===== src/rtl/issue_queue_if.sv =====
// ============================================================================
// Module   : issue_queue_if
// Purpose  : Decode/issue handshake bundle for issue_queue.
// Revision : 1.0 - initial release
// ============================================================================
`default_nettype none

interface issue_queue_if #(
  parameter int DEPTH = 4
);
  localparam int PTR_W = $clog2(DEPTH);

  logic             flush_in;
  logic             push_valid_in;
  logic             push_ready_out;
  logic [2:0]       exec_unit_sel_in;
  logic [3:0]       exec_uop_in;
  logic             int_busy_in;
  logic             vec_busy_in;
  logic             lsu_busy_in;
  logic [2:0]       exec_unit_sel_out;
  logic [3:0]       exec_uop_out;
  logic [PTR_W:0]   count_out;
  logic [7:0]       drop_count_out;

  modport master (
    output flush_in, push_valid_in, exec_unit_sel_in, exec_uop_in,
           int_busy_in, vec_busy_in, lsu_busy_in,
    input  push_ready_out, exec_unit_sel_out, exec_uop_out,
           count_out, drop_count_out
  );

  modport slave (
    input  flush_in, push_valid_in, exec_unit_sel_in, exec_uop_in,
           int_busy_in, vec_busy_in, lsu_busy_in,
    output push_ready_out, exec_unit_sel_out, exec_uop_out,
           count_out, drop_count_out
  );
endinterface

`default_nettype wire


===== src/rtl/issue_queue.sv =====
// ============================================================================
// Module   : issue_queue
// Purpose  : In-order dispatch queue; head issues only when its unit is free.
//            Optional zero-latency empty-queue bypass: ISSUE_QUEUE_BYPASS_EN.
// Revision : 1.0 - initial release
// ============================================================================
`default_nettype none

module issue_queue #(
  parameter int DEPTH = 4
) (
  input  logic          clock_in,
  input  logic          reset_in,
  issue_queue_if.slave  bus
);
  localparam int                PTR_W     = $clog2(DEPTH);
  localparam logic [PTR_W:0]    c_depth   = (PTR_W+1)'(DEPTH);
  localparam logic [PTR_W-1:0]  c_ptr_one = PTR_W'(1);

  logic [2:0]       r_sel_mem [DEPTH];
  logic [3:0]       r_uop_mem [DEPTH];
  logic [PTR_W-1:0] r_rd_ptr;
  logic [PTR_W-1:0] r_wr_ptr;
  logic [PTR_W:0]   r_count;
  logic [7:0]       r_drop_cnt;

  logic             w_empty;
  logic             w_full;
  logic [2:0]       w_head_sel;
  logic [3:0]       w_head_uop;
  logic             w_issue;
  logic             w_drop_head;
  logic             w_drop_in;
  logic             w_pop;
  logic             w_push_ok;
  logic             w_write;
  logic             w_drop_any;

  function automatic logic is_legal(input logic [2:0] sel);
    return (sel == 3'b001) || (sel == 3'b010) || (sel == 3'b100);
  endfunction

  function automatic logic unit_busy(input logic [2:0] sel, input logic ib,
                                     input logic vb, input logic lb);
    return (sel[0] & ib) | (sel[1] & vb) | (sel[2] & lb);
  endfunction

  assign w_empty     = (r_count == '0);
  assign w_full      = (r_count == c_depth);
  assign w_head_sel  = r_sel_mem[r_rd_ptr];
  assign w_head_uop  = r_uop_mem[r_rd_ptr];

  assign w_issue     = !w_empty && is_legal(w_head_sel) &&
                       !unit_busy(w_head_sel, bus.int_busy_in, bus.vec_busy_in, bus.lsu_busy_in);
  assign w_drop_head = !w_empty && !is_legal(w_head_sel);
  assign w_pop       = (w_issue || w_drop_head) && !bus.flush_in;
  assign w_push_ok   = bus.push_valid_in && !w_full && !bus.flush_in;

  assign bus.push_ready_out = !w_full;
  assign bus.count_out      = r_count;
  assign bus.drop_count_out = r_drop_cnt;

`ifdef ISSUE_QUEUE_BYPASS_EN
  logic w_in_legal;
  logic w_bypass;

  assign w_in_legal = is_legal(bus.exec_unit_sel_in);
  assign w_bypass   = w_empty && bus.push_valid_in && w_in_legal &&
                      !unit_busy(bus.exec_unit_sel_in, bus.int_busy_in,
                                 bus.vec_busy_in, bus.lsu_busy_in);
  // An illegal offer into an empty queue is discarded at the door.
  assign w_drop_in  = w_empty && bus.push_valid_in && !w_in_legal;
  assign w_write    = w_push_ok && !w_bypass && !w_drop_in;

  assign bus.exec_unit_sel_out = w_bypass ? (bus.flush_in ? 3'b000 : bus.exec_unit_sel_in)
                                          : (w_issue ? w_head_sel : 3'b000);
  assign bus.exec_uop_out      = w_bypass ? (bus.flush_in ? 4'b0000 : bus.exec_uop_in)
                                          : (w_issue ? w_head_uop : 4'b0000);
`else
  assign w_drop_in = 1'b0;
  assign w_write   = w_push_ok;

  assign bus.exec_unit_sel_out = w_issue ? w_head_sel : 3'b000;
  assign bus.exec_uop_out      = w_issue ? w_head_uop : 4'b0000;
`endif

  assign w_drop_any = (w_drop_head || w_drop_in) && !bus.flush_in;

  always_ff @(posedge clock_in) begin
    if (w_write) begin
      r_sel_mem[r_wr_ptr] <= bus.exec_unit_sel_in;
      r_uop_mem[r_wr_ptr] <= bus.exec_uop_in;
    end
  end

  always_ff @(posedge clock_in or posedge reset_in) begin
    if (reset_in) begin
      r_rd_ptr   <= '0;
      r_wr_ptr   <= '0;
      r_count    <= '0;
      r_drop_cnt <= '0;
    end else begin
      if (bus.flush_in) begin
        r_rd_ptr <= '0;
        r_wr_ptr <= '0;
        r_count  <= '0;
      end else begin
        if (w_write) r_wr_ptr <= r_wr_ptr + c_ptr_one;
        if (w_pop)   r_rd_ptr <= r_rd_ptr + c_ptr_one;
        case ({w_write, w_pop})
          2'b10:   r_count <= r_count + 1'b1;
          2'b01:   r_count <= r_count - 1'b1;
          default: r_count <= r_count;
        endcase
      end
      // Saturates so a long stream of garbage cannot wrap back to a small value.
      if (w_drop_any && (r_drop_cnt != 8'hFF)) r_drop_cnt <= r_drop_cnt + 8'd1;
    end
  end
endmodule

`default_nettype wire


===== src/flat_wrapper.sv =====
// flat-port wrapper written by rule: the top's interface ports become plain ports
module issue_queue_flat 
#(
  parameter int DEPTH = 4
)
  (clock_in, reset_in, bus_flush_in, bus_push_valid_in, bus_exec_unit_sel_in, bus_exec_uop_in, bus_int_busy_in, bus_vec_busy_in, bus_lsu_busy_in, bus_push_ready_out, bus_exec_unit_sel_out, bus_exec_uop_out, bus_count_out, bus_drop_count_out);
  issue_queue_if #(.DEPTH(DEPTH)) bus_i ();
  input  logic clock_in;
  input  logic reset_in;
  input wire logic [$bits(bus_i.flush_in)-1:0] bus_flush_in;
  input wire logic [$bits(bus_i.push_valid_in)-1:0] bus_push_valid_in;
  input wire logic [$bits(bus_i.exec_unit_sel_in)-1:0] bus_exec_unit_sel_in;
  input wire logic [$bits(bus_i.exec_uop_in)-1:0] bus_exec_uop_in;
  input wire logic [$bits(bus_i.int_busy_in)-1:0] bus_int_busy_in;
  input wire logic [$bits(bus_i.vec_busy_in)-1:0] bus_vec_busy_in;
  input wire logic [$bits(bus_i.lsu_busy_in)-1:0] bus_lsu_busy_in;
  output wire logic [$bits(bus_i.push_ready_out)-1:0] bus_push_ready_out;
  output wire logic [$bits(bus_i.exec_unit_sel_out)-1:0] bus_exec_unit_sel_out;
  output wire logic [$bits(bus_i.exec_uop_out)-1:0] bus_exec_uop_out;
  output wire logic [$bits(bus_i.count_out)-1:0] bus_count_out;
  output wire logic [$bits(bus_i.drop_count_out)-1:0] bus_drop_count_out;
  assign bus_i.flush_in = bus_flush_in;
  assign bus_i.push_valid_in = bus_push_valid_in;
  assign bus_i.exec_unit_sel_in = bus_exec_unit_sel_in;
  assign bus_i.exec_uop_in = bus_exec_uop_in;
  assign bus_i.int_busy_in = bus_int_busy_in;
  assign bus_i.vec_busy_in = bus_vec_busy_in;
  assign bus_i.lsu_busy_in = bus_lsu_busy_in;
  assign bus_push_ready_out = bus_i.push_ready_out;
  assign bus_exec_unit_sel_out = bus_i.exec_unit_sel_out;
  assign bus_exec_uop_out = bus_i.exec_uop_out;
  assign bus_count_out = bus_i.count_out;
  assign bus_drop_count_out = bus_i.drop_count_out;
  issue_queue #(.DEPTH(DEPTH)) u_core (.clock_in(clock_in), .reset_in(reset_in), .bus(bus_i));
endmodule

===== config.mk =====
export PLATFORM = asap7
export DESIGN_NAME = issue_queue_flat
export DESIGN_NICKNAME = d
export VERILOG_FILES = /design/src/rtl/issue_queue_if.sv /design/src/rtl/issue_queue.sv /design/src/flat_wrapper.sv
export SDC_FILE = /design/constraint.sdc
export NUM_CORES = 1
export LEC_CHECK = 0
export BUFFER_PORTS_ARGS = -buffer_cell BUFx2_ASAP7_75t_R
export CAP_MARGIN = 5
export CORE_MARGIN = 2
export CORE_UTILIZATION = 30
export CORNER = BC
export DETAILED_ROUTE_END_ITERATION = 8
export GPL_ROUTABILITY_DRIVEN = 0
export GPL_TIMING_DRIVEN = 0
export HOLD_SLACK_MARGIN = 6.0
export PLACE_DENSITY = 0.6
export SKIP_CTS_REPAIR_TIMING = 1
export SLEW_MARGIN = 20
export SYNTH_ARGS = -nofsm -noshare
export SYNTH_HDL_FRONTEND = slang
export SYNTH_SLANG_ARGS = --single-unit

===== constraint.sdc =====
# times in ps, capacitances in fF
create_clock -name clock_in -period 280 [get_ports clock_in]
set_input_delay 28 -clock clock_in [delete_from_list [all_inputs] [get_ports clock_in]]
set_output_delay 28 -clock clock_in [all_outputs]
set_load 1 [all_outputs]

### Yosys cells after proc, flatten, opt, wreduce, memory -nomap -nowiden

Memories as Yosys holds them, arrays and structs flattened.
Index checks and enable logic that the tools add are counted.

| word-level totals | value |
|---|---|
| memories kept | 2 |
| flip-flop bits (word level) | 15 |
| output and inout port bits | 19 |
| memory bits (writable) | 28 |

| operators by class | value |
|---|---|
| equal/unequal tests | 7 |
| bitwise gates (word level) | 5 |
| reductions and logical operators | 20 |
| add/sub/neg operators | 5 |
| muxes and demuxes | 10 |

Memories:

| memory | words | bits a word | read ports | clocked after memory_dff | write ports | line | text |
|---|---|---|---|---|---|---|---|
| u_core.r_uop_mem | 4 | 4 | 1 | 0 | 1 | issue_queue.sv:21 | `logic [3:0] r_uop_mem [DEPTH];` |
| u_core.r_sel_mem | 4 | 3 | 1 | 0 | 1 | issue_queue.sv:20 | `logic [2:0] r_sel_mem [DEPTH];` |

Operators by type and width:

| cell | count |
|---|---|
| adder 8 x 1 -> 8 bit, second input constant | 1 |
| logical AND 1 bit | 8 |
| two-way mux 2 bit | 4 |
| != test 8 bit, second input constant | 1 |
| == test 3 bit, second input constant | 2 |
| two-way mux 3 bit | 2 |
| one-hot mux 3 bit (2 select lines) | 1 |
| zero test 1 bit | 5 |
| adder 2 x 1 -> 2 bit, second input constant | 2 |
| two-way mux 4 bit | 1 |
| nonzero test 2 bit | 2 |
| adder 3 x 1 -> 3 bit, second input constant | 1 |
| bitwise AND 1 bit | 3 |
| == test 3 x 1 -> 1 bit, second input constant | 1 |
| == test 3 x 2 -> 1 bit, second input constant | 1 |
| zero test 3 bit | 1 |
| logical OR 1 bit | 3 |
| nonzero test 3 bit | 1 |
| subtractor 3 x 1 -> 3 bit, second input constant | 1 |
| == test 2 x 1 -> 1 bit, second input constant | 1 |
| == test 2 bit, second input constant | 1 |
| two-way mux 1 bit | 2 |
| OR 1 bit | 2 |

### Depth between registers and ports, before layout

Gate-level depths: netlist of run 1.
An unclocked memory read counts as a cell.

| depth | value |
|---|---|
| depth in word-level cells | 11 |
| mapped depth | 9 |
| gate-level depth less buffers | 8 |

### Least setup slack after synthesis of run 1

OpenSTA, ideal clock, no wires.

| timing path | value |
|---|---|
| path kind | reg-to-reg |
| start | register u_core.r_rd_ptr[0] |
| end | register u_core.r_count[2] (netlist: u_core.bus.count_out[2]) |
| data required time | 265.4 ps |
| path slack | 15.3 ps |
| arrival time | 250.1 ps |
| stages on the path, launching flop included | 10 |
| cells stage by stage | DFFASRHQNx1 > BUFx12f > BUFx12f > OA211x2 > OA21x2 > OR4x1 > AOI211x1 > OR5x1 > AND4x1 > AO21x2 |

| between the ends | value |
|---|---|
| cells in the longest elaborated chain, start to end | 11 |
| elaborated cells between the ends (all ways) | 23 |

RTL lines:

| item | line | text |
|---|---|---|
| start: declaration | issue_queue.sv:22 | `logic [PTR_W-1:0] r_rd_ptr;` |
| start signal: assignment | issue_queue.sv:109 | `if (w_pop) r_rd_ptr <= r_rd_ptr + c_ptr_one;` |
| memory read (4 x 3 bit) (*) | -- |  |
| bitwise AND 1 bit (tied with other cells) | issue_queue.sv:45 | `return (sel[0] & ib) \| (sel[1] & vb) \| (sel[2] & lb);` |
| OR 1 bit or logical OR 1 bit (tied branches) (2 in series) | issue_queue.sv:45, issue_queue.sv:40 |  |
| zero test 1 bit (tied with other cells) | issue_queue.sv:54 | `!unit_busy(w_head_sel, bus.int_busy_in, bus.vec_busy_in, bus.lsu_busy_in);` |
| logical AND 1 bit, on equally long branches | issue_queue.sv:53, issue_queue.sv:55 |  |
| logical OR 1 bit (*) | issue_queue.sv:56 | `assign w_pop = (w_issue \|\| w_drop_head) && !bus.flush_in;` |
| logical AND 1 bit (*) | issue_queue.sv:56 |  |
| == test 2 x 1 -> 1 bit or == test 2 bit (tied branches) | issue_queue.sv:110 | `case ({w_write, w_pop})` |
| one-hot mux 3 bit (2 select lines) | issue_queue.sv:110 |  |
| two-way mux 3 bit | issue_queue.sv:103 | `if (bus.flush_in) begin` |
| end signal: assignment | issue_queue.sv:111 | `2'b10: r_count <= r_count + 1'b1;` |
| end signal: assignment | issue_queue.sv:112 | `2'b01: r_count <= r_count - 1'b1;` |
| end signal: assignment | issue_queue.sv:113 | `default: r_count <= r_count;` |
| end: declaration | issue_queue.sv:24 | `logic [PTR_W:0] r_count;` |

Mark *: on every way between the ends. The rest lies on a longest branch, timed or not.
A chain may end at the register's enable or synchronous reset.

### Worst setup path in the final report of run 1

| timing path | value |
|---|---|
| start | register u_core.r_rd_ptr[0] |
| end | output bus_exec_uop_out[2] |

| between the ends | value |
|---|---|
| cells in the longest elaborated chain, start to end | 7 |
| elaborated cells between the ends (all ways) | 16 |

RTL lines:

| item | line | text |
|---|---|---|
| memory read (4 x 3 bit) | -- |  |
| bitwise AND 1 bit (tied with other cells) | issue_queue.sv:45 |  |
| OR 1 bit or logical OR 1 bit (tied branches) (2 in series) | issue_queue.sv:45, issue_queue.sv:40 |  |
| zero test 1 bit or logical AND 1 bit (tied branches) | issue_queue.sv:54, issue_queue.sv:53 |  |
| logical AND 1 bit | issue_queue.sv:53 | `assign w_issue = !w_empty && is_legal(w_head_sel) &&` |
| two-way mux 4 bit (*) | issue_queue.sv:84 | `assign bus.exec_uop_out = w_issue ? w_head_uop : 4'b0000;` |
| end: declaration | flat_wrapper.sv:19 | `output wire logic [$bits(bus_i.exec_uop_out)-1:0] bus_exec_uop_out;` |

Marks and branches as above.

==> parameters.txt, run 1 <==
Parameter                              Value

Run status
  Status ... finished, violations left
  Failing checks ... setup timing

Floorplan
  Initial Util ... 31.1%
  Die Area ... 213 um^2
  FP Rows ... 38
  Chip Height ... 14.6 um
  Number of I/O pins ... 33
  Area of the core ... 108 um^2
  Floorplan die width ... 14.6 um

Detailed routing
  First-pass iteration count of the detailed router ... 3
  M2 wire length ... around 330 um
  Post-DRT Antenna Nets ... 0
  Overall routed net length ... 699 um
  Number of DRC violations after detailed-routing iteration 0 ... 69
  Average wire per standard cell ... 1.74 um
  M3 WL post-DR ... 300 um
  Ratio of routed vias to standard cells ... 6.13
  Total number of vias ... 2457
  M4 wirelength from detailed routing ... between 50 and 60 um
  DRC ... 0

Synthesis
  Cell area after synthesis ... 33.6 um^2
  Proportion of synthesized flip-flops having asynchronous set or reset ... approximately a third
  Area share of the leading cell type in the synthesized netlist ... 24.3%
  Unique masters post-synth ... 34
  Top cells by count, synth ... 28 x DFFHQNx1_ASAP7_75t_R, 28 x INVx1_ASAP7_75t_R, 26 x NOR2x1_ASAP7_75t_R, 25 x AO21x1_ASAP7_75t_R, 25 x NAND2x1_ASAP7_75t_R
  Syn Area/Cell ... ~0.13 um^2
  Ranking of synthesized cells by area ... DFFHQNx1_ASAP7_75t_R 24%, DFFASRHQNx1_ASAP7_75t_R 17%, NOR2x1_ASAP7_75t_R 6.8%
  Synthesized flop and latch total ... 43
  Post-synth top area cell ... DFFHQNx1_ASAP7_75t_R
  Most used DFF post-synth ... DFFHQNx1_ASAP7_75t_R
  Warnings, synthesis ... 1
  Instance count of the mapped netlist ... 251
  Sequential share of the synthesized area ... 41.2%

GRT
  Global-route wire length before repair ... 1100 um
  Total congestion overflow ... 0
  Largest net degree at the start of global routing ... 16
  Via count of the first global-routing pass ... 2207
  Combined global-route utilization of all metal layers ... 3.98%

Layout
  Synthesis-to-finish area growth ... 23.4%
  # diodes ... 0
  # fillers ... 547
  Area of the multi-input gates ... about 18 um^2
  Fraction of final layout cells with drive strength greater than 1 ... 41.5%
  Final Util ... 38.4%
  Register cell area after layout ... 13.9 um^2
  Net count of the finished layout ... between 300 and 400

Power and ir drop
  Share of power burned in the clock network ... 6.9%
  Maximum vdd drop ... 0.0104 V
  Pwr Density ... 38100 nW/um^2
  Switching component of the power ... 0.591 mW
  Total power ... 1.58 mW
  Leakage power summed over all cells ... ~25 nW
  Register share of total power ... 32.0%
  Logic pwr share ... slightly above 60%
  Internal cell power ... 0.990 mW
  Switching portion of total power ... 37.4%

Critical path
  Kind of cell adding the most delay to the critical path ... compound AO/OA/AOI/OAI gates
  RR Startpoint ... u_core.r_rd_ptr[0]
  Nature of the critical path endpoint ... primary output
  Delay of the slowest critical-path stage ... roughly 57 ps
  Buffers plus inverters on the worst setup path ... 3
  Data arrival time of the critical path ... 271 ps
  Startpoint Class ... flop
  Most used cell along the critical path ... OA21x2_ASAP7_75t_R
  Series of cell instances along the critical path ... BUFx4 -> NAND2x1 -> OA211x2 -> OA21x2 -> OR4x1 -> AOI211x1 -> BUFx6f -> OA21x2 -> BUFx3
  Type of the setup path with the least slack ... flop to primary output
  CP max FO ... 8
  CP required ... 252 ps
  First element of the critical path ... u_core.r_rd_ptr[0]
  Master of the slowest instance on the critical path ... DFFASRHQNx1_ASAP7_75t_R

Timing
  Unrepaired setup endpoints after global routing ... yes
  Rel. slew slack ... 71.1%
  Final critical delay including setup and external delays ... 299 ps
  Layout Skew ... 3.64 ps
  Final Worst Setup Slack ... -18.9 ps
  Slew Limit Fails ... 0
  Transition time at the pin with the least slew margin ... 92.3 ps
  Final hold vios ... 0
  Maximum achievable frequency ... 3.35 GHz
  Final period util ... 107%
  Final number of setup-violating endpoints ... 7

Job
  Number of max-capacitance violations reported ... 0

Clocking
  TritonCTS clock tree ... built
  Clk sink count ... 43
  Buffer cell driving the clock tree root ... BUFx2_ASAP7_75t_R
  Clock tree buffer depth ... 2
  Clock-pin slew on the worst setup and hold paths ... between 30 and 40 ps
  Number of H-tree levels ... 2
  Later-pin clock latency in the skew report ... 41 ps
  Cts bufs inserted ... 5

Worst hold path
  Worst min-delay path startpoint ... bus_exec_uop_in[2]
  Type of the most critical hold path ... primary input to flop

Place
  Placed wire-length estimate after detailed placement ... 525 um
  Port-buffer cells ... 32
[registers in the layout (all words and copies together), names as in the netlist]
name,flops
u_core.r_rd_ptr,2
u_core.r_uop_mem,16
u_core.r_wr_ptr,2
u_core.bus.drop_count_out,8
u_core.r_sel_mem,12
u_core.bus.count_out,3
[final cells by class]
| cell class | instances | area share [%] |
|---|---|---|
| Buffer | 9 | 2.60 |
| Clock buffer | 5 | 0.879 |
| Clock inverter | 2 | 0.422 |
| Inverter | 29 | 3.23 |
| Multi-Input combinational cell | 169 | 42.5 |
| Sequential cell | 43 | 33.4 |
| Tap cell | 76 | 5.34 |
| Tie cell | 15 | 1.58 |
| Timing Repair Buffer | 53 | 10.1 |
[path summary, 6_finish.rpt]
check | endpoint | slack, ps | cells after the start
max | bus_exec_uop_out[2] | -19 | 9
min | u_core.r_uop_mem[1][2] | 13 | 3
max reg2reg | u_core.bus.count_out[2] | 0.8 | 11
min reg2reg | u_core.r_sel_mem[2][0] | 45 | 2
max in group asynchronous | u_core.bus.count_out[0] | 246 | 3
min in group asynchronous | u_core.bus.drop_count_out[4] | 14 | 3
[power by group through the flow]
stage	clock (mW)	combinational, mW	sequential, mW
floorplan	0	0.754	0.507
global placement	0	0.869	0.515
detailed placement	0	0.875	0.516
CTS	0.112	0.877	0.507
global route	0.120	1.01	0.514
finish	0.110	0.966	0.506
[placed cells by master, fill, tap and decap left out, types with 3 or more instances in the layout]
master,synthesis,routed
AOI21x1_ASAP7_75t_R,5,5
BUFx2_ASAP7_75t_R,6,48
OR4x1_ASAP7_75t_R,4,4
OR2x2_ASAP7_75t_R,4,4
AND3x1_ASAP7_75t_R,8,7
AO21x2_ASAP7_75t_R,2,4
BUFx3_ASAP7_75t_R,0,14
DFFHQNx1_ASAP7_75t_R,28,28
OA21x2_ASAP7_75t_R,18,18
XNOR2x2_ASAP7_75t_R,8,8
AO21x1_ASAP7_75t_R,25,23
TIEHIx1_ASAP7_75t_R,1,15
OA211x2_ASAP7_75t_R,14,14
DFFASRHQNx1_ASAP7_75t_R,15,15
INVx1_ASAP7_75t_R,28,27
NOR2x1_ASAP7_75t_R,26,26
NAND2x1_ASAP7_75t_R,25,25
AND2x2_ASAP7_75t_R,9,9
AND4x1_ASAP7_75t_R,3,3
OR3x1_ASAP7_75t_R,3,3
[logic make-up (layout without fill, tap and decap cells)]
| group | count (synthesis) | after routing | synth area share, % |
|---|---|---|---|
| other | 1 | 15 | 0.130 |
| AO/OA/AOI/OAI | 72 | 72 | 22.8 |
| XOR/XNOR | 10 | 10 | 4.86 |
| flip-flops | 43 | 43 | 41.2 |
| AND/OR/NAND/NOR | 87 | 87 | 23.8 |
| buffers and inverters | 38 | 98 | 7.20 |
[stage by stage]
step,hold WS [ps],instances,setup TNS (ps),setup slack [ps],cell area [um^2]
floorplan,23.3,265,0,15.3,34.2
global placement,41.8,373,-12.3,-6.83,38.8
detailed placement,42.7,373,-15.0,-8.11,38.8
CTS,-5.00,380,-337,-44.8,39.3
global route,10.3,401,-206,-27.9,41.5
finish,12.9,401,-128,-18.9,41.5
[layer usage]
layer	up-vias	GRT usage [%]	part of all wire, %
M3	105	6.98	43
M4	13	1.81	8.2
M5	0	0.890	1.7
M1	973	-	-
M7	-	0	0
M2	1366	9.83	47
M6	0	0	0
[tightest hold or removal path, delay by kind of cell]
family                 cells  cell delay [ps]
AOI/OAI and AO/OA          1               15
buffers and inverters      2               25
Note: power is estimated with default switching activity, not from simulation.
==> inputs of run 2 (changes only) <==
==> constraint.sdc (replaced) <==
# times in ps, capacitances in fF
create_clock -name clock_in -period 280 [get_ports clock_in]
set_input_delay 42 -clock clock_in [delete_from_list [all_inputs] [get_ports clock_in]]
set_output_delay 42 -clock clock_in [all_outputs]
set_load 1 [all_outputs]
==> run 2 against run 1 <==
Against the previous run:
- the run still ends with setup timing unresolved
- clock skew decreased by 0.15 ps
- global-route usage unchanged
- count of clock-buffer cells in the layout unchanged
- critical path depth unchanged
- die area unchanged
- non-clock buffer count decreased by 10
- first-iteration DRC count decreased by 2.9%
- final cell count decreased by 2.5%
- sequential power about the same
- worst setup slack got worse by 14 ps
- wire length decreased by 0.43%
- clock power about the same
- largest power group unchanged
- highest routed layer unchanged
==> parameters.txt, run 2 (synthesized netlist as in run 1, its figures left out) <==
Parameter                              Value

Detailed routing
  Ratio of routed vias to standard cells ... a little over 6
  Uppermost metal layer occupied by signal nets ... M5
  Overall routed net length ... 696 um
  M2 wire length ... 324 um
  M3 WL post-DR ... 297 um
  DRC ... 0
  M4 wirelength from detailed routing ... 59 um
  Average wire per standard cell ... 1.78 um
  Post-DRT Antenna Nets ... 0
  Number of DRC violations after detailed-routing iteration 0 ... 67
  Total number of vias ... 2404
  First-pass iteration count of the detailed router ... 3

Critical path
  Kind of cell adding the most delay to the critical path ... compound AO/OA/AOI/OAI gates
  Data arrival time of the critical path ... ~270 ps
  Register-to-register setup slack ... approximately 0.35 ps
  Series of cell instances along the critical path ... BUFx4 -> NAND2x1 -> OA211x2 -> OA21x2 -> OR4x1 -> AOI211x1 -> BUFx6f -> OA21x2 -> BUFx3
  CP max FO ... 8
  Buffers plus inverters on the worst setup path ... 3
  Delay of the slowest critical-path stage ... about 58 ps
  Startpoint Class ... flop
  Type of the setup path with the least slack ... flop to primary output
  Nature of the critical path endpoint ... primary output
  Most used cell along the critical path ... OA21x2_ASAP7_75t_R
  CP required ... 238 ps
  RR Startpoint ... u_core.r_rd_ptr[0]
  Worst r2r path cells ... 11
  End of the worst register-to-register path ... u_core.bus.count_out[2]
  Master of the slowest instance on the critical path ... DFFASRHQNx1_ASAP7_75t_R

Timing
  Final period util ... 112%
  Final Worst Setup Slack ... -33.1 ps
  Final number of setup-violating endpoints ... 7
  Slew Limit Fails ... 0
  Layout Skew ... about 3.5 ps
  Unrepaired setup endpoints after global routing ... yes
  Transition time at the pin with the least slew margin ... 92.3 ps
  Maximum achievable frequency ... about 3.2 GHz
  Final hold vios ... 0
  Final critical delay including setup and external delays ... roughly 310 ps
  Rel. slew slack ... 71.2%

Run status
  Failing checks ... setup timing
  Status ... finished, violations left

Clocking
  Later-pin clock latency in the skew report ... around 41 ps
  Clock tree buffer depth ... 2
  TritonCTS clock tree ... built
  Clk sink count ... between 40 and 50
  Buffer cell driving the clock tree root ... BUFx2_ASAP7_75t_R
  Cts bufs inserted ... 5
  Number of H-tree levels ... 2
  Clock-pin slew on the worst setup and hold paths ... 30 ps

Place
  Pre-CTS setup slack ... -9.32 ps
  Port-buffer cells ... 32
  Placed wire-length estimate after detailed placement ... about 520 um

Layout
  Register with the highest flop count ... u_core.r_uop_mem
  Net count of the finished layout ... 329
  Synthesis-to-finish area growth ... 21.2%
  Commonest non-fill, non-tap cell in the layout ... BUFx2_ASAP7_75t_R
  # diodes ... 0
  Number of flip-flops in the largest register ... 16
  Fraction of final layout cells with drive strength greater than 1 ... 39.7%
  Commonest cells after routing, fill and taps aside ... 38 x BUFx2_ASAP7_75t_R, 28 x DFFHQNx1_ASAP7_75t_R, 27 x INVx1_ASAP7_75t_R

Floorplan
  Chip Height ... 14.6 um
  Floorplan die width ... 14.6 um
  Initial Util ... 31.1%
  Die Area ... 213 um^2
  FP Rows ... 38
  Number of I/O pins ... 33
  Area of the core ... 108 um^2

GRT
  Global-route wire length before repair ... 1100 um
  Largest net degree at the start of global routing ... 16
  Combined global-route utilization of all metal layers ... 3.98%
  Via count of the first global-routing pass ... 2207
  Total congestion overflow ... 0

Power and ir drop
  Pwr Density ... 38700 nW/um^2
  Leakage power summed over all cells ... 24.1 nW
  Maximum vdd drop ... 0.0104 V
  Total power ... 1.58 mW

Worst hold path
  Number of cells on the worst hold path ... 2
  Type of the most critical hold path ... primary input to flop
  Worst min-delay path startpoint ... bus_flush_in
  Hold path endpoint ... u_core.r_rd_ptr[0]

Job
  Number of max-capacitance violations reported ... 0
[run 2: changes by cell type in the layout (fill, tap and decap cells not counted)]
cell and change:
BUFx2_ASAP7_75t_R -10
[run 2: power by group]
group,total (mW),leakage [nW],internal (mW),switching (mW)
clock,0.110,0.348,0.0297,0.0798
sequential,0.506,5.85,0.411,0.0951
combinational,0.963,17.9,0.547,0.416
total,1.58,24.1,0.988,0.590
[run 2: through the flow]
stage / TNS (ps) / instances / hold slack [ps] / cell area, um^2 / utilization [%]
2_1_floorplan: 0 / 265 / 37.3 / 34.2 / -
3_3_place_gp: -65.8 / 373 / 44.1 / 38.8 / 35.9
3_5_place_dp: -74.9 / 373 / 43.9 / 38.8 / 35.9
4_1_cts: -435 / 380 / 9.00 / 39.3 / 36.4
5_1_grt: -304 / 391 / 6.85 / 40.7 / 37.7
6_report: -228 / 391 / 9.10 / 40.7 / 37.7
[run 2: worst max-delay path by stage]
stage	startpoint	end	cells after the start
finish	u_core.r_rd_ptr[0]	bus_exec_uop_out[2]	9
global route	u_core.r_rd_ptr[0]	bus_exec_unit_sel_out[1]	9
CTS	u_core.r_rd_ptr[0]	bus_exec_unit_sel_out[2]	8
detailed placement	u_core.r_rd_ptr[0]	bus_exec_unit_sel_out[2]	8
global placement	u_core.r_rd_ptr[0]	bus_exec_unit_sel_out[2]	8
floorplan	u_core.r_rd_ptr[0]	u_core.bus.count_out[2]	9
[run 2: metal layers]
layer | track usage (%) | up-vias
M1 | - | 953
M2 | 9.83 | 1335
M3 | 6.98 | 103
M4 | 1.81 | 13
M5 | 0.890 | 0
M6 | 0 | 0
M7 | 0 | -
[run 2: layout make-up]
class / instances / area [um^2]
buffer: 9 / 1.08
timing repair buffer: 43 / 3.44
tie: 15 / 0.656
tap: 76 / 2.22
clock buffer: 5 / 0.365
clock inverter: 2 / 0.175
inverter: 29 / 1.34
fill: 541 / 67.3
multi-input combinational: 169 / 17.6
sequential: 43 / 13.9
==> inputs of run 3 (changes only) <==
--- a/config.mk
+++ b/config.mk
@@ -5,6 +5,7 @@
 export SDC_FILE = /design/constraint.sdc
 export NUM_CORES = 1
 export LEC_CHECK = 0
+export ABC_AREA = 1
 export BUFFER_PORTS_ARGS = -buffer_cell BUFx2_ASAP7_75t_R
 export CAP_MARGIN = 5
 export CORE_MARGIN = 2
@@ -14,8 +15,7 @@
 export GPL_ROUTABILITY_DRIVEN = 0
 export GPL_TIMING_DRIVEN = 0
 export HOLD_SLACK_MARGIN = 6.0
-export PLACE_DENSITY = 0.6
-export SKIP_CTS_REPAIR_TIMING = 1
+export PLACE_DENSITY = 0.59
 export SLEW_MARGIN = 20
 export SYNTH_ARGS = -nofsm -noshare
 export SYNTH_HDL_FRONTEND = slang
==> run 3 against run 2 <==
Against the previous run:
- the flow still finishes with violations (setup timing)
- final cell count rose by 15%
- non-clock buffer count rose by 9
- combinational power rose by 32%
- count of clock-buffer cells in the layout rose by 2
- register-to-register slack got worse by 7 ps
- fmax rose by 7.5%
- critical path depth rose by 3
- via count rose by 10%
- core utilization rose by 0.90 points
- area after synthesis rose by 12%
- sequential share of layout area fell by 4.1 points
==> parameters.txt, run 3 <==
Parameter                              Value

Detailed routing
  Average wire per standard cell ... 1.62 um
  DRC ... 0
  First-pass iteration count of the detailed router ... 2
  Overall routed net length ... around 730 um
  Post-DRT Antenna Nets ... 0
  Total number of vias ... 2653
  Number of DRC violations after detailed-routing iteration 0 ... 28
  Ratio of routed vias to standard cells ... 5.88

Floorplan
  Die Area ... approximately 230 um^2
  Number of I/O pins ... 33
  Area of the core ... 120 um^2
  FP Rows ... 40
  Initial Util ... 31.5%
  Chip Height ... 15.2 um
  Floorplan die width ... 15.2 um

Clocking
  Clock tree buffer depth ... 2
  Hold-fix buffer count after cts ... 0
  Clk sink count ... 43
  Later-pin clock latency in the skew report ... 42 ps
  Buffer cell driving the clock tree root ... BUFx4_ASAP7_75t_R
  Clock-pin slew on the worst setup and hold paths ... 21 ps
  TritonCTS clock tree ... built
  Cts bufs inserted ... 5
  Number of H-tree levels ... 2

Synthesis
  Area share of the leading cell type in the synthesized netlist ... between 20% and 30%
  Synthesized flop and latch total ... 43
  Instance count of the mapped netlist ... 301
  Most used DFF post-synth ... DFFHQNx1_ASAP7_75t_R
  Cell area after synthesis ... 37.8 um^2
  Proportion of synthesized flip-flops having asynchronous set or reset ... 34.9%
  Sequential share of the synthesized area ... 36.6%
  Unique masters post-synth ... 26
  Post-synth top area cell ... DFFHQNx1_ASAP7_75t_R
  Ranking of synthesized cells by area ... DFFHQNx1_ASAP7_75t_R 22%, DFFASRHQNx1_ASAP7_75t_R 15%, AO21x1_ASAP7_75t_R 11%
  Warnings, synthesis ... 1
  Syn Area/Cell ... 0.126 um^2
  Top cells by count, synth ... 47 x AO21x1_ASAP7_75t_R, 47 x NOR2x1_ASAP7_75t_R, 33 x INVx1_ASAP7_75t_R, 28 x DFFHQNx1_ASAP7_75t_R, 25 x NAND2x1_ASAP7_75t_R

Timing
  Final Worst Setup Slack ... -11.2 ps
  Rel. slew slack ... 70.5%
  Slew Limit Fails ... 0
  Maximum achievable frequency ... 3.43 GHz
  Layout Skew ... 2.34 ps
  Transition time at the pin with the least slew margin ... roughly 94 ps
  Final hold vios ... 0
  Unrepaired setup endpoints after global routing ... yes
  Aggregate negative setup slack ... -79.2 ps
  Final critical delay including setup and external delays ... approximately 290 ps
  Final number of setup-violating endpoints ... 8
  Final period util ... 104%

Critical path
  CP required ... 238 ps
  Series of cell instances along the critical path ... BUFx6f -> BUFx6f -> NOR2x1 -> OAI21x1 -> NAND2x2 -> NOR2x2 -> NAND2x2 -> INVx2 -> OAI21x1 -> BUFx6f -> AOI21x1 -> BUFx3
  Nature of the critical path endpoint ... primary output
  Most used cell along the critical path ... BUFx6f_ASAP7_75t_R
  Startpoint Class ... flop
  Type of the setup path with the least slack ... flop to primary output
  CP max FO ... 5
  Data arrival time of the critical path ... ~250 ps
  Master of the slowest instance on the critical path ... DFFASRHQNx1_ASAP7_75t_R
  Delay of the slowest critical-path stage ... around 44 ps

Layout
  Final Util ... about 39%
  Register with the highest flop count ... u_core.r_uop_mem
  Commonest cells after routing, fill and taps aside ... 47 x AO21x1_ASAP7_75t_R, 46 x NOR2x1_ASAP7_75t_R, 33 x BUFx2_ASAP7_75t_R
  Fraction of final layout cells with drive strength greater than 1 ... 29.4%
  # diodes ... 0
  Final instance area ... 46.4 um^2
  Commonest non-fill, non-tap cell in the layout ... AO21x1_ASAP7_75t_R
  Fin cells ... 451
  Synthesis-to-finish area growth ... 22.7%
  Net count of the finished layout ... between 300 and 400
  Number of flip-flops in the largest register ... 16

GRT
  Combined global-route utilization of all metal layers ... 3.93%
  Largest net degree at the start of global routing ... 16
  Global-route wire length before repair ... 1200 um
  Routing layer with the top usage in global route ... M2
  M2 usage ... under 10%
  M4 Usage GRT ... approximately 1.1%
  Via count of the first global-routing pass ... 2446
  M3 usage in global routing ... approximately 7.5%
  Total congestion overflow ... 0

Worst hold path
  Type of the most critical hold path ... primary input to flop

Power and ir drop
  Logic pwr share ... about two thirds
  Switching component of the power ... 0.839 mW
  Register share of total power ... 25.4%
  Internal cell power ... between 1 and 1.5 mW
  Share of power burned in the clock network ... 9.0%
  Maximum vdd drop ... 0.0147 V
  Pwr Density ... 41800 nW/um^2
  Total power ... 1.94 mW
  Switching portion of total power ... 43.2%
  Leakage power summed over all cells ... 27.3 nW

Place
  Number of instances in the placed design ... 427
  Placed cell areas ... 43.1 um^2
  Port-buffer cells ... 32
  Placed wire-length estimate after detailed placement ... approximately 570 um

Run status
  Failing checks ... setup timing
  Status ... finished, violations left

Job
  Number of max-capacitance violations reported ... 0
-- run 3: changes by cell type after synthesis, sizes merged, moves of 4 or more --
cell	delta
AO21	+20
AOI21	+14
BUF	+4
INV	+7
NAND2	+4
NOR2	+28
OA21	-11
OA211	-14
OAI21	+20
OAI22	+4
XNOR2	-10
XOR2	+5
-- run 3: path summary, 6_finish.rpt --
| kind | start | to | slack [ps] | cells past startpoint |
|---|---|---|---|---|
| min reg2reg | u_core.bus.drop_count_out[6] | u_core.bus.drop_count_out[6] | 40 | 1 |
| max reg2reg | u_core.r_rd_ptr[0] | u_core.bus.drop_count_out[1] | -6 | 15 |
| max in group asynchronous | reset_in | u_core.bus.count_out[1] | 244 | 2 |
| max | u_core.r_rd_ptr[0] | bus_exec_uop_out[0] | -11 | 12 |
| min in group asynchronous | reset_in | u_core.bus.drop_count_out[1] | 18 | 2 |
| min | bus_exec_uop_in[2] | u_core.r_uop_mem[1][2] | 14 | 2 |
-- run 3: routing by layer --
metal	vias up	part of all wire, %	wire (um)
M1	1091	-	-
M2	1455	43	315
M3	87	48	352
M4	20	5.6	41
M5	0	2.9	21
M6	0	0	0
M7	-	0	0
-- run 3: final cells by class --
type / count / area [um^2]
tie: 15 / 0.656
timing repair buffer: 48 / 4.07
clock inverter: 1 / 0.0729
fill: 601 / 73.8
sequential: 43 / 13.9
clock buffer: 7 / 1.02
inverter: 36 / 1.78
tap: 80 / 2.33
multi-input combinational: 208 / 21.0
buffer: 13 / 1.56
-- run 3: worst max-delay path, delay by kind of cell (launching register included) --
family | cells | cell delay (ps)
AND/OR/NAND/NOR | 4 | 53
AO/OA/AOI/OAI | 3 | 34
buffers and inverters | 5 | 71
flip-flops | 1 | 44
-- run 3: kinds of logic after synthesis --
family                    Yosys count  synth area share (%)
buffers and inverters              49                  8.21
DFF                                43                  36.6
and+or+nand+nor                   104                  26.0
other                               1                 0.116
xor gates and xnor gates            5                  2.12
AOI/OAI and AO/OA                  99                  27.0
-- run 3: timing repair --
action / in CTS / in global routing
setup buffers: 8 / 8
endpoints found under the setup margin: 9 / 15
gates resized for setup: 12 / 6
pin swaps: 6 / 7
-- run 3: through the flow --
| stage | setup slack (ps) | hold slack [ps] |
|---|---|---|
| final | -11.2 | 14.5 |
| after global routing | -21.9 | 12.7 |
| after CTS | -11.4 | 14.9 |
| after detailed placement | -6.43 | 40.1 |
| after global placement | -5.16 | 39.9 |
| after floorplan | 15.4 | 38.1 |
-- run 3: power by group through the flow --
| stage | sequential, mW | clock, mW | combinational, mW |
|---|---|---|---|
| finish | 0.492 | 0.174 | 1.27 |
| global route | 0.499 | 0.184 | 1.34 |
| CTS | 0.492 | 0.177 | 1.19 |
| detailed placement | 0.501 | 0 | 1.09 |
| global placement | 0.501 | 0 | 1.09 |
| floorplan | 0.492 | 0 | 0.956 |
